`src/rtl/z1060_flop_pkg.sv`:
```
// rtl/z1060_flop_pkg.sv - Z1060 flop slice types: mode enum, init values, FSM states.
// READBACK state exists only with CFG_FLOP_SLICE_READBACK_EN.
package z1060_flop_pkg;

   localparam int MODEW = 3;

   typedef enum logic [2:0] {
      MODE_DFF   = 3'd0,
      MODE_DFFE  = 3'd1,
      MODE_DFFH  = 3'd2,
      MODE_DFFL  = 3'd3,
      MODE_DFFR  = 3'd4,
      MODE_DFFEH = 3'd5,
      MODE_DFFEL = 3'd6,
      MODE_DFFER = 3'd7
   } mode_e;

   typedef enum logic [1:0] {
      ST_UNCFG  = 2'd0,
      ST_LOAD   = 2'd1,
`ifdef CFG_FLOP_SLICE_READBACK_EN
      ST_ACTIVE = 2'd2,
      ST_READBACK = 2'd3
`else
      ST_ACTIVE = 2'd2
`endif
   } state_e;

   // Also the value a sync set/reset mode forces while r is low.
   function automatic logic mode_init(input mode_e mode);
      return (mode == MODE_DFFH) || (mode == MODE_DFFEH);
   endfunction

endpackage

```
`src/rtl/cfg_flop_cell.sv`:
```
// rtl/cfg_flop_cell.sv - One user flop whose primitive type is chosen by a 3-bit mode.
module cfg_flop_cell
   import z1060_flop_pkg::*;
(
   input  logic  clk,
   input  logic  rst_n,
   input  mode_e mode,
   input  logic  commit,
   input  logic  init,
   input  logic  d,
   input  logic  e,
   input  logic  r,
   output logic  q
);

   logic q_q;
   logic q_d;
   logic async_m;
   logic sync_m;
   logic en_m;

   always_comb begin
      async_m = (mode == MODE_DFFR) || (mode == MODE_DFFER);
      sync_m  = mode inside {MODE_DFFH, MODE_DFFL, MODE_DFFEH, MODE_DFFEL};
      en_m    = mode inside {MODE_DFFE, MODE_DFFEH, MODE_DFFEL, MODE_DFFER};
      q_d     = q_q;
      if (commit) begin
         q_d = init;
      end else if ((async_m || sync_m) && !r) begin
         q_d = sync_m ? mode_init(mode) : 1'b0;
      end else if (!en_m || e) begin
         q_d = d;
      end
   end

   always_ff @(posedge clk) begin
      if (!rst_n) begin
         q_q <= 1'b0;
      end else begin
         q_q <= q_d;
      end
   end

   // Async clear is seen on q without waiting for an edge.
   assign q = (async_m && !r) ? 1'b0 : q_q;

endmodule

```
`src/rtl/cfg_flop_slice.sv`:
```
// rtl/cfg_flop_slice.sv - Z1060 configurable flop slice with serial mode load.
// Optional mode readback port enabled by CFG_FLOP_SLICE_READBACK_EN.
module cfg_flop_slice #(
   parameter int NFLOPS = 8,
   parameter int MODEW  = 3
) (
   input  logic              clk,
   input  logic              rst_n,
   input  logic              cfg_start,
   input  logic              cfg_valid,
   input  logic              cfg_bit,
   output logic              cfg_ready,
   output logic              cfg_done,
   output logic              configured,
   input  logic [NFLOPS-1:0] d,
   input  logic [NFLOPS-1:0] e,
   input  logic [NFLOPS-1:0] r,
   output logic [NFLOPS-1:0] q
`ifdef CFG_FLOP_SLICE_READBACK_EN
   ,
   input  logic              rb_req,
   output logic              rb_valid,
   output logic              rb_bit,
   input  logic              rb_ready
`endif
);

   import z1060_flop_pkg::*;

   localparam int NBITS = NFLOPS * MODEW;
   localparam int CNTW  = $clog2(NBITS + 1);
   localparam logic [CNTW-1:0] LAST = CNTW'(NBITS - 1);

   state_e            state_q;
   logic [NBITS-1:0]  shadow_q;
   logic [NBITS-1:0]  mode_q;
   logic [CNTW-1:0]   cnt_q;
   logic [CNTW-1:0]   cnt_d;
   logic              cfg_ready_q;
   logic              cfg_done_q;
   logic              configured_q;
   logic              commit_q;
   mode_e             cell_mode [NFLOPS];
   logic [NFLOPS-1:0] cell_init;
   logic [NFLOPS-1:0] cell_d;
`ifdef CFG_FLOP_SLICE_READBACK_EN
   logic              rb_valid_q;
   logic              rb_bit_q;
`endif

   assign cnt_d = cnt_q + 1'b1;

   always_ff @(posedge clk) begin
      if (!rst_n) begin
         state_q      <= ST_UNCFG;
         shadow_q     <= '0;
         cnt_q        <= '0;
         cfg_ready_q  <= 1'b0;
         cfg_done_q   <= 1'b0;
         configured_q <= 1'b0;
         commit_q     <= 1'b0;
`ifdef CFG_FLOP_SLICE_READBACK_EN
         rb_valid_q   <= 1'b0;
         rb_bit_q     <= 1'b0;
`endif
      end else begin
         cfg_done_q <= 1'b0;
         commit_q   <= 1'b0;
         if (cfg_start) begin
            state_q     <= ST_LOAD;
            cnt_q       <= '0;
            shadow_q    <= '0;
            cfg_ready_q <= 1'b1;
`ifdef CFG_FLOP_SLICE_READBACK_EN
            rb_valid_q  <= 1'b0;
`endif
         end else begin
            case (state_q)
               ST_LOAD: begin
                  if (cfg_valid && cfg_ready_q) begin
                     shadow_q <= {cfg_bit, shadow_q[NBITS-1:1]};
                     if (cnt_q == LAST) begin
                        cnt_q        <= '0;
                        cfg_ready_q  <= 1'b0;
                        cfg_done_q   <= 1'b1;
                        commit_q     <= 1'b1;
                        configured_q <= 1'b1;
                        state_q      <= ST_ACTIVE;
                     end else begin
                        cnt_q <= cnt_d;
                     end
                  end
               end
`ifdef CFG_FLOP_SLICE_READBACK_EN
               // Wait out a pending commit so readback shows the new modes.
               ST_ACTIVE: begin
                  if (rb_req && !commit_q) begin
                     state_q    <= ST_READBACK;
                     cnt_q      <= '0;
                     rb_valid_q <= 1'b1;
                     rb_bit_q   <= mode_q[0];
                  end
               end
               ST_READBACK: begin
                  if (rb_valid_q && rb_ready) begin
                     if (cnt_q == LAST) begin
                        cnt_q      <= '0;
                        rb_valid_q <= 1'b0;
                        state_q    <= ST_ACTIVE;
                     end else begin
                        cnt_q    <= cnt_d;
                        rb_bit_q <= mode_q[cnt_d];
                     end
                  end
               end
`endif
               default: ;
            endcase
         end
      end
   end

   always_ff @(posedge clk) begin
      if (!rst_n) begin
         mode_q <= '0;
      end else if (commit_q) begin
         mode_q <= shadow_q;
      end
   end

   // Unconfigured cells sit in mode 0 with d forced low, so q holds 0.
   always_comb begin
      for (int i = 0; i < NFLOPS; i++) begin
         cell_mode[i] = mode_e'(mode_q[i*MODEW +: MODEW]);
         cell_init[i] = mode_init(mode_e'(shadow_q[i*MODEW +: MODEW]));
         cell_d[i]    = d[i] & configured_q;
      end
   end

   for (genvar i = 0; i < NFLOPS; i++) begin : g_cell
      cfg_flop_cell u_cell (
         .clk    (clk),
         .rst_n  (rst_n),
         .mode   (cell_mode[i]),
         .commit (commit_q),
         .init   (cell_init[i]),
         .d      (cell_d[i]),
         .e      (e[i]),
         .r      (r[i]),
         .q      (q[i])
      );
   end

   assign cfg_ready  = cfg_ready_q;
   assign cfg_done   = cfg_done_q;
   assign configured = configured_q;
`ifdef CFG_FLOP_SLICE_READBACK_EN
   assign rb_valid   = rb_valid_q;
   assign rb_bit     = rb_bit_q;
`endif

endmodule

```
`config.mk`:
```
export PLATFORM = ihp-sg13g2
export DESIGN_NAME = cfg_flop_slice
export DESIGN_NICKNAME = d
export VERILOG_FILES = /design/src/rtl/z1060_flop_pkg.sv /design/src/rtl/cfg_flop_cell.sv /design/src/rtl/cfg_flop_slice.sv
export SDC_FILE = /design/constraint.sdc
export NUM_CORES = 1
export LEC_CHECK = 0
export ABC_AREA = 1
export BUFFER_PORTS_ARGS = -buffer_cell sg13g2_buf_2
export CAP_MARGIN = 25
export CELL_PAD_IN_SITES_DETAIL_PLACEMENT = 1
export CELL_PAD_IN_SITES_GLOBAL_PLACEMENT = 1
export CORE_UTILIZATION = 49
export CTS_CLUSTER_SIZE = 4
export DETAILED_ROUTE_END_ITERATION = 6
export PLACE_DENSITY_LB_ADDON = 0.1
export SLEW_MARGIN = 20
export SYNTH_ARGS = -nofsm -noshare
export SYNTH_HDL_FRONTEND = slang
export SYNTH_SLANG_ARGS = --single-unit
```
`constraint.sdc`:
```
create_clock -name clk -period 2.15 [get_ports clk]
set_clock_uncertainty 0.15 [all_clocks]
set_input_delay 0.215 -clock clk [delete_from_list [all_inputs] [get_ports clk]]
set_output_delay 0.215 -clock clk [all_outputs]
set_load 0.02 [all_outputs]
```
Yosys cells after proc, flatten, opt, wreduce, memory -nomap -nowiden
Index checks and enable logic that the tools add are counted.
Storage, ports and cells
  flip-flop bits (word level): 66
  input port bits: 29
  output and inout port bits: 11
  word-level logic and storage cells: 259
Cells by class
  add/subtract/negate cells: 1
  equal/unequal tests: 74
  mux-type cells: 50
  bitwise logic cells: 12
  reductions and logical operators: 106
Operators with widths (count)
  3-bit equality test, second input constant: 40
  3-bit by 2-bit equality test with 1-bit output, second input constant: 24
  4-bit nonzero test: 16
  1-bit two-way mux: 49
  1-bit logical OR: 40
  3-bit by 1-bit equality test with 1-bit output, second input constant: 8
  3-bit nonzero test: 8
  1-bit logical AND: 17
  1-bit logical NOT: 16
  1-bit AND: 8
  3-bit AND reduction: 2
  2-bit nonzero test: 3
  5-bit by 1-bit adder with 5-bit output, second input constant: 1
  5-bit equality test, second input constant: 1
  5-bit two-way mux: 1
  1-bit NOT: 4
  4-bit AND reduction: 1
  4-bit OR reduction: 1
  2-bit by 1-bit equality test with 1-bit output, second input constant: 1
  2-bit AND reduction: 1
  2-bit OR reduction: 1

Logic depth before layout (Yosys ltp)
Gate-level depths: netlist (run 1).
  word-level depth: 7
  depth in mapped cells: 8
  depth with buffers taken out: 8

Modules after synthesis
Synthesis (run 1) repeated with hierarchy kept, for this count alone.
Second synthesis, totals
  cell total of the unflattened synthesis: 483
  area, all modules: 6693.3 um^2
Modules (own cells, without submodules)
  cfg_flop_slice: times used 1, cells an instance 275, area each 4588.6 um^2, sequential area each 2792.4 um^2
  cfg_flop_cell: times used 8, cells an instance 26, area each 263.1 um^2, sequential area each 49.0 um^2

Worst setup path before layout (run 1)
OpenSTA, ideal clock, no wires.
  kind: register to register
  start point: register commit_q
  end point: register g_cell[1].u_cell.q_q
  library setup time: 120 ps
  data arrival time: 735 ps
  data required time: 1880 ps
  setup slack: 1145 ps
  cell stages (with the launch flop): 9
  buffers on the path: 2
  clock period less this slack: 1005 ps
  cell sequence: dfrbpq_1 buf_4 buf_8 nand2_1 nor2_1 a21oi_1 nand2_1 nor2_1 nor2_1
On the way
  longest elaborated chain between the ends: 1
  elaborated cells between the ends (all ways): 2
  those cells by class: mux (1); reduce/logical (1)
Ends and longest elaborated chain
  start: declaration: RTL line cfg_flop_slice.sv:42  | logic commit_q;
  start signal: assignment: RTL line cfg_flop_slice.sv:61  | commit_q <= 1'b0;
  start signal: assignment: RTL line cfg_flop_slice.sv:68  | commit_q <= 1'b0;
  start signal: assignment: RTL line cfg_flop_slice.sv:86  | commit_q <= 1'b1;
  3-bit nonzero test (no source line) / 1-bit two-way mux (equally long branches)
  end signal: assignment: RTL line cfg_flop_cell.sv:40  | q_q <= q_d;
  end: declaration: RTL line cfg_flop_cell.sv:16  | logic q_q;
Parallel ways exist; a longest one is shown, timed or not.
A chain may end at the register's enable or synchronous reset.

Worst setup path in the final report (run 1)
  start point: input rst_n
  end point: register shadow_q[11]
On the way
  longest elaborated chain between the ends: 2
Ends and longest elaborated chain
  start: declaration: RTL line cfg_flop_slice.sv:8  | input logic rst_n,
  1-bit NOT (no source line)
  2-bit OR reduction (no source line)
  end signal: assignment: RTL line cfg_flop_slice.sv:81  | shadow_q <= {cfg_bit, shadow_q[NBITS-1:1]};
  end: declaration: RTL line cfg_flop_slice.sv:35  | logic [NBITS-1:0] shadow_q;
No other way between the ends.

==> results.sh, run 1 <==
export IMPL_wl_metal2_mm=7.565
export IMPL_grt_pass1_vias=3742
export IMPL_metal3_usage_pct=11.91
export IMPL_failed_checks="max-fanout violations"
export IMPL_fanout_violations=1
export IMPL_htreeDepth=4
export IMPL_min_from="d[4]"
export IMPL_synth_seq_cells=65
export IMPL_first_iter_violations=118
export IMPL_maxCapViolCount=0
export IMPL_period_needed_ns=1.534
export IMPL_regToRegSetupSlack_ns=0.69
export IMPL_overflow=0
export IMPL_die_w_um=152.8
export IMPL_totalPowerFinal_mw=2.707
export IMPL_tap_cells=0
export IMPL_slew_viol_final=0
export IMPL_gp_congestion=0.4901
export IMPL_drtPass1Iterations=4
export IMPL_r2r_end="cnt_q[4]"
export IMPL_ys_warn_count=1
export IMPL_syn_area_um2=6799
export IMPL_worstSetupPathType="primary input to flip-flop"
export IMPL_insertion_delay_ns=0.33
export IMPL_dieArea_um2=23340
export IMPL_layout_common_cells="nand2_1 (116), nor2_1 (79), inv_1 (76)"
export IMPL_drive_above_1_share_pct=9.480
export IMPL_antenna_found_initial=0
export IMPL_setup_tns_ns=0
export IMPL_cts_buffers=17
export IMPL_num_antenna_cells=0
export IMPL_cts_setup_buffers=0
export IMPL_viasPerCell=5.261
export IMPL_dr_wl_metal4_um=209
export IMPL_metal3WireLength_mm=5.247
export IMPL_synth_cell_types=19
export IMPL_whs_endpoint="g_cell[4].u_cell.q_q"
export IMPL_arrival_ns=1.58
export IMPL_whs_path_depth=7
export IMPL_tritoncts="built"
export IMPL_postLayoutCoreUtil_pct=60.36
export IMPL_fmax_mhz=652.1
export IMPL_cts_resized=0
export IMPL_hpwl_mm=9.931
export IMPL_grt_max_degree=17
export IMPL_pin_count=40
export IMPL_rows=30
export IMPL_grt_usage_pct=8.056
export IMPL_grt_util_metal2_pct=21.48
export IMPL_crit_fanout=8
export IMPL_postRouteAntennaNets=0
export IMPL_die_y_um=152.8
export IMPL_drc=0
export IMPL_initial_core_util_pct=51.19
export IMPL_p_leak_nw=283.9
export IMPL_postSynthCellCount=516
export IMPL_clk_pin_slew_ns=0.03
export IMPL_syn_to_final_growth_pct=17.91
export IMPL_final_common_cell="nand2_1"
export IMPL_vias=3441
export IMPL_portBuffers=39
export IMPL_top_usage_layer="Metal2"
export IMPL_rsz0062_at_grt="false"
export IMPL_grt_pass1_wl_mm=22.28
export IMPL_regToRegStartpoint="state_q[0]"
export IMPL_worstHoldPathType="primary input to flip-flop"
export IMPL_period_share_pct=71.33
export IMPL_clk_path_buf_depth=2
export IMPL_routed_wl_mm=13.02
export IMPL_cts_root_buf="buf_4"
export IMPL_cp_end_kind="flip-flop"
export IMPL_cts_sinks=65
export IMPL_routedWlPerCell_um=19.91
export IMPL_setup_viol=0
export IMPL_nets=670
export IMPL_hold_violations=0
export IMPL_core_area_um2=13280
export IMPL_grtUsagemetal4_pct=0
export IMPL_tightest_slew_ns=0.3684
export IMPL_synth_yosys_seq_area_share_pct=46.84
export IMPL_slew_headroom_pct=85.31
export IMPL_crit_required_ns=2.20
export IMPL_power_density_nw_per_um2=337.7
export IMPL_timing_reg2reg_worst_path_depth=6
export IMPL_outcome="finished with violations"
export IMPL_avgSynthCellArea_um2=13.18
export IMPL_start_kind="primary input"
export IMPL_ir_worst_vdd_mv=8.030
## kinds of logic (layout without fill, tap and decap cells)
kind of cell	count (synthesis)	in the layout	synth area share, %
buf+inv	92	166	10.22
compound gates	120	120	16.01
flops	65	65	46.84
simple gates	238	238	26.82
other cells	1	65	0.1068
## where the power goes
group / switching [mW] / internal, mW
clock: 0.364 / 0.580
sequential: 0.00796 / 1.65
combinational: 0.0667 / 0.0352
total: 0.439 / 2.27
## timing repair
action	CTS	global route
setup endpoints to repair	0	0
hold buffers	3	0
hold endpoints to repair	5	0
## flip-flops by register name, summed over array words and instances, names as in the netlist
name and count:
mode_q 24, state_q 2, g_cell.u_cell.q_q 8, cnt_q 5, configured 1, shadow_q 24, commit_q 1
## metal layers
metal / vias up / part of all wire [%]
Metal3: 41 / 40
Metal4: 0 / 1.6
Metal1: 1872 / -
Metal2: 1528 / 58
Metal5: - / 0
## metrics by stage
step,instance area [um2],cells,hold WS (ns),setup WS [ns]
2_1_floorplan,7263,580,0.1181,1.145
3_3_place_gp,7493,619,0.1396,0.7380
3_5_place_dp,7493,619,0.1488,0.6608
4_1_cts,8016,654,0.05489,0.6235
5_1_grt,8016,654,0.06310,0.4886
6_report,8016,654,0.06626,0.6164
## area by class of cell
class                           count  area [um2]
Inverter                           65       375.6
Timing Repair Buffer               69       598.8
Sequential cell                    65        3184
Clock inverter                     15       81.65
Tie cell                           65       471.7
Fill cell                        1014        5265
Clock buffer                       17       391.9
Multi-Input combinational cell    358        2912
## worst max-delay path, cell delays in order
cell           delay (ns)
dlygate4sd3_1        0.35
buf_2                0.13
inv_8                0.04
nor2_1               0.23
buf_1                0.25
buf_1                0.21
o21ai_1              0.08
a21oi_1              0.08
## worst max path at each step
stage	from	endpoint	slack [ns]	cells past startpoint
after floorplan	commit_q	g_cell[1].u_cell.q_q	1.15	8
after global placement	rst_n	shadow_q[14]	0.74	7
after detailed placement	cfg_valid	cnt_q[4]	0.66	7
after CTS	rst_n	shadow_q[11]	0.62	8
after global routing	rst_n	shadow_q[11]	0.49	8
final	rst_n	shadow_q[11]	0.62	8
## synth_stat cells
| cell | count | share of area, % |
|---|---|---|
| nor2_1 | 79 | 8.4 |
| nand2_1 | 116 | 12 |
| tiehi | 1 | 0.11 |
| nor2b_1 | 18 | 2.4 |
| nand3b_1 | 1 | 0.19 |
| buf_2 | 4 | 0.53 |
| inv_1 | 61 | 4.9 |
| buf_1 | 12 | 1.3 |
| buf_4 | 7 | 1.5 |
| inv_2 | 2 | 0.21 |
| nor3_2 | 2 | 0.48 |
| buf_8 | 4 | 1.4 |
| inv_8 | 1 | 0.27 |
| dfrbpq_1 | 65 | 47 |
| inv_4 | 1 | 0.16 |
| nand3_1 | 10 | 1.3 |
| nor3_1 | 12 | 1.6 |
| a21oi_1 | 73 | 9.7 |
| o21ai_1 | 47 | 6.3 |
(Power assumes the default switching activity.)
==> inputs of run 2 (changes only) <==
CORE_UTILIZATION = 41   (was 49)
clock period = 1.3 ns   (was 2.15 ns; I/O delays follow)
==> results.sh, run 2 (same netlist as run 1, synthesis figures left out) <==
export IMPL_outcome="finished with violations"
export IMPL_failed_checks="max-fanout violations"
export IMPL_path_buf_inv=4
export IMPL_crit_fanout=6
export IMPL_critPathLaunch="cfg_start"
export IMPL_fill_cells=1205
export IMPL_fanout_violations=1
export IMPL_layout_common_cells="nand2_1 (116), nor2_1 (79), inv_1 (76)"
export IMPL_nets=698
export IMPL_cts_sinks=65
export IMPL_fmax_mhz=815.7
export IMPL_clk_path_buf_depth=2
export IMPL_rows=33
export IMPL_design_area_um2=8488
export IMPL_num_antenna_cells=0
export IMPL_syn_to_final_growth_pct=24.85
export IMPL_register_area_um2=3192
export IMPL_setup_tns_ns=0
export IMPL_initial_core_util_pct=42.53
export IMPL_routedWlPerCell_um=19.00
export IMPL_tap_cells=0
export IMPL_vias=3389
export IMPL_regToRegSetupSlack_ns=0.18
export IMPL_clk_pin_slew_ns=0.03
export IMPL_final_common_cell="nand2_1"
export IMPL_rsz0062_at_grt="false"
export IMPL_tritoncts="built"
export IMPL_routed_wl_mm=12.96
export IMPL_setup_viol=0
export IMPL_die_w_um=163.8
export IMPL_slew_viol_final=0
export IMPL_hold_violations=0
export IMPL_worstSetupPathType="primary input to flip-flop"
export IMPL_wl_metal2_mm=7.554
export IMPL_timing_reg2reg_worst_path_depth=8
export IMPL_ir_worst_vdd_mv=26.15
export IMPL_crit_cells=7
export IMPL_power_density_nw_per_um2=533.1
export IMPL_dieArea_um2=26820
export IMPL_highest_layer="Metal4"
export IMPL_portBuffers=39
export IMPL_drtPass1Iterations=4
export IMPL_post_dp_cell_area_um2=7675
export IMPL_r2r_end="g_cell[2].u_cell.q_q"
export IMPL_antenna_found_initial=0
export IMPL_dr_wl_metal4_um=70
export IMPL_multi_input_area_um2=2928
export IMPL_crit_required_ns=1.36
export IMPL_viasPerCell=4.969
export IMPL_hpwl_mm=10.07
export IMPL_htreeDepth=4
export IMPL_cts_root_buf="buf_4"
export IMPL_grt_pass1_vias=3649
export IMPL_regToRegStartpoint="commit_q"
export IMPL_period_needed_ns=1.226
export IMPL_pin_count=40
export IMPL_grt_usage_pct=7.015
export IMPL_die_y_um=163.8
export IMPL_slew_headroom_pct=90.63
export IMPL_cts_buffers=17
export IMPL_maxCapViolCount=0
export IMPL_largestRegisters="mode_q x24, shadow_q x24, g_cell.u_cell.q_q x8"
export IMPL_critical_path_top_delay_family="buffers and inverters"
export IMPL_postRouteAntennaNets=0
export IMPL_insertion_delay_ns=0.33
export IMPL_grt_max_degree=17
export IMPL_arrival_ns=1.29
export IMPL_drc=0
export IMPL_metal3WireLength_mm=5.335
export IMPL_crit_path_max_incr_delay_ns=0.38
export IMPL_p_leak_nw=433.6
export IMPL_whs_ns=0.006853
export IMPL_gp_congestion=0.4833
export IMPL_cp_endpoint="shadow_q[23]"
export IMPL_crit_chain="dlygate4sd3_1, buf_2, nor2_1, buf_2, o21ai_1, dlygate4sd3_1, a21oi_1"
export IMPL_first_iter_violations=104
export IMPL_period_share_pct=94.31
export IMPL_critical_path_slowest_cell="dlygate4sd3_1"
export IMPL_worstHoldPathType="primary input to flip-flop"
export IMPL_drive_above_1_share_pct=12.46
export IMPL_overflow=0
export IMPL_cp_end_kind="flip-flop"
export IMPL_grt_pass1_wl_mm=21.64
export IMPL_start_kind="primary input"
export IMPL_core_area_um2=15990
export IMPL_tightest_slew_ns=0.2349
run 2: per-layer routing:
| layer | up-vias | global-route usage, % |
|---|---|---|
| Metal1 | 1936 | - |
| Metal2 | 1435 | 18.17 |
| Metal3 | 18 | 10.70 |
| Metal4 | 0 | 0 |
| Metal5 | - | 0 |
run 2: timing repair:
item                                    in CTS  in global routing
setup buffers                                0                  2
endpoints found under the hold margin       21                  0
resized for setup                            0                  7
endpoints found under the setup margin       0                  8
hold buffers                                18                  0
run 2: power by group:
part	switching [mW]	internal [mW]
registers	0.0131	2.73
clock network	0.612	0.961
logic	0.114	0.0922
run 2: worst min-delay path by stage:
stage	startpoint	endpoint	cells past startpoint
2_1_floorplan	cfg_start	state_q[0]	2
3_3_place_gp	state_q[1]	state_q[1]	2
3_5_place_dp	state_q[1]	state_q[1]	2
4_1_cts	r[2]	g_cell[2].u_cell.q_q	6
5_1_grt	e[1]	g_cell[1].u_cell.q_q	6
6_report	r[2]	g_cell[2].u_cell.q_q	8
run 2: worst reg2reg max path: stages, from the launching register on:
cell      delay [ns]
dfrbpq_1        0.21
buf_2           0.15
buf_8           0.11
nor2_1          0.07
nor2b_1         0.13
nand2_1         0.08
nand2_1         0.04
nor2_1          0.04
nor2_1          0.04
run 2: final cells by class:
| class | instances | area share [%] |
|---|---|---|
| flip-flops and latches | 65 | 37.60 |
| clock inverters | 15 | 0.9619 |
| inverters | 65 | 4.425 |
| tie cells | 65 | 5.558 |
| clock buffers | 17 | 4.617 |
| multi-input cells | 358 | 34.50 |
| repair buffers | 97 | 12.33 |
run 2: per-stage QoR:
stage / setup slack [ns] / std cells / power, mW / utilization (%)
after floorplan: 0.2951 / 580 / 2.878 / -
after global placement: 0.1957 / 630 / 2.935 / 48.01
after detailed placement: 0.1241 / 630 / 2.941 / 48.01
after CTS: 0.03024 / 680 / 4.559 / 52.81
after global routing: 0.004341 / 682 / 4.692 / 53.09
final: 0.07401 / 682 / 4.525 / 53.09
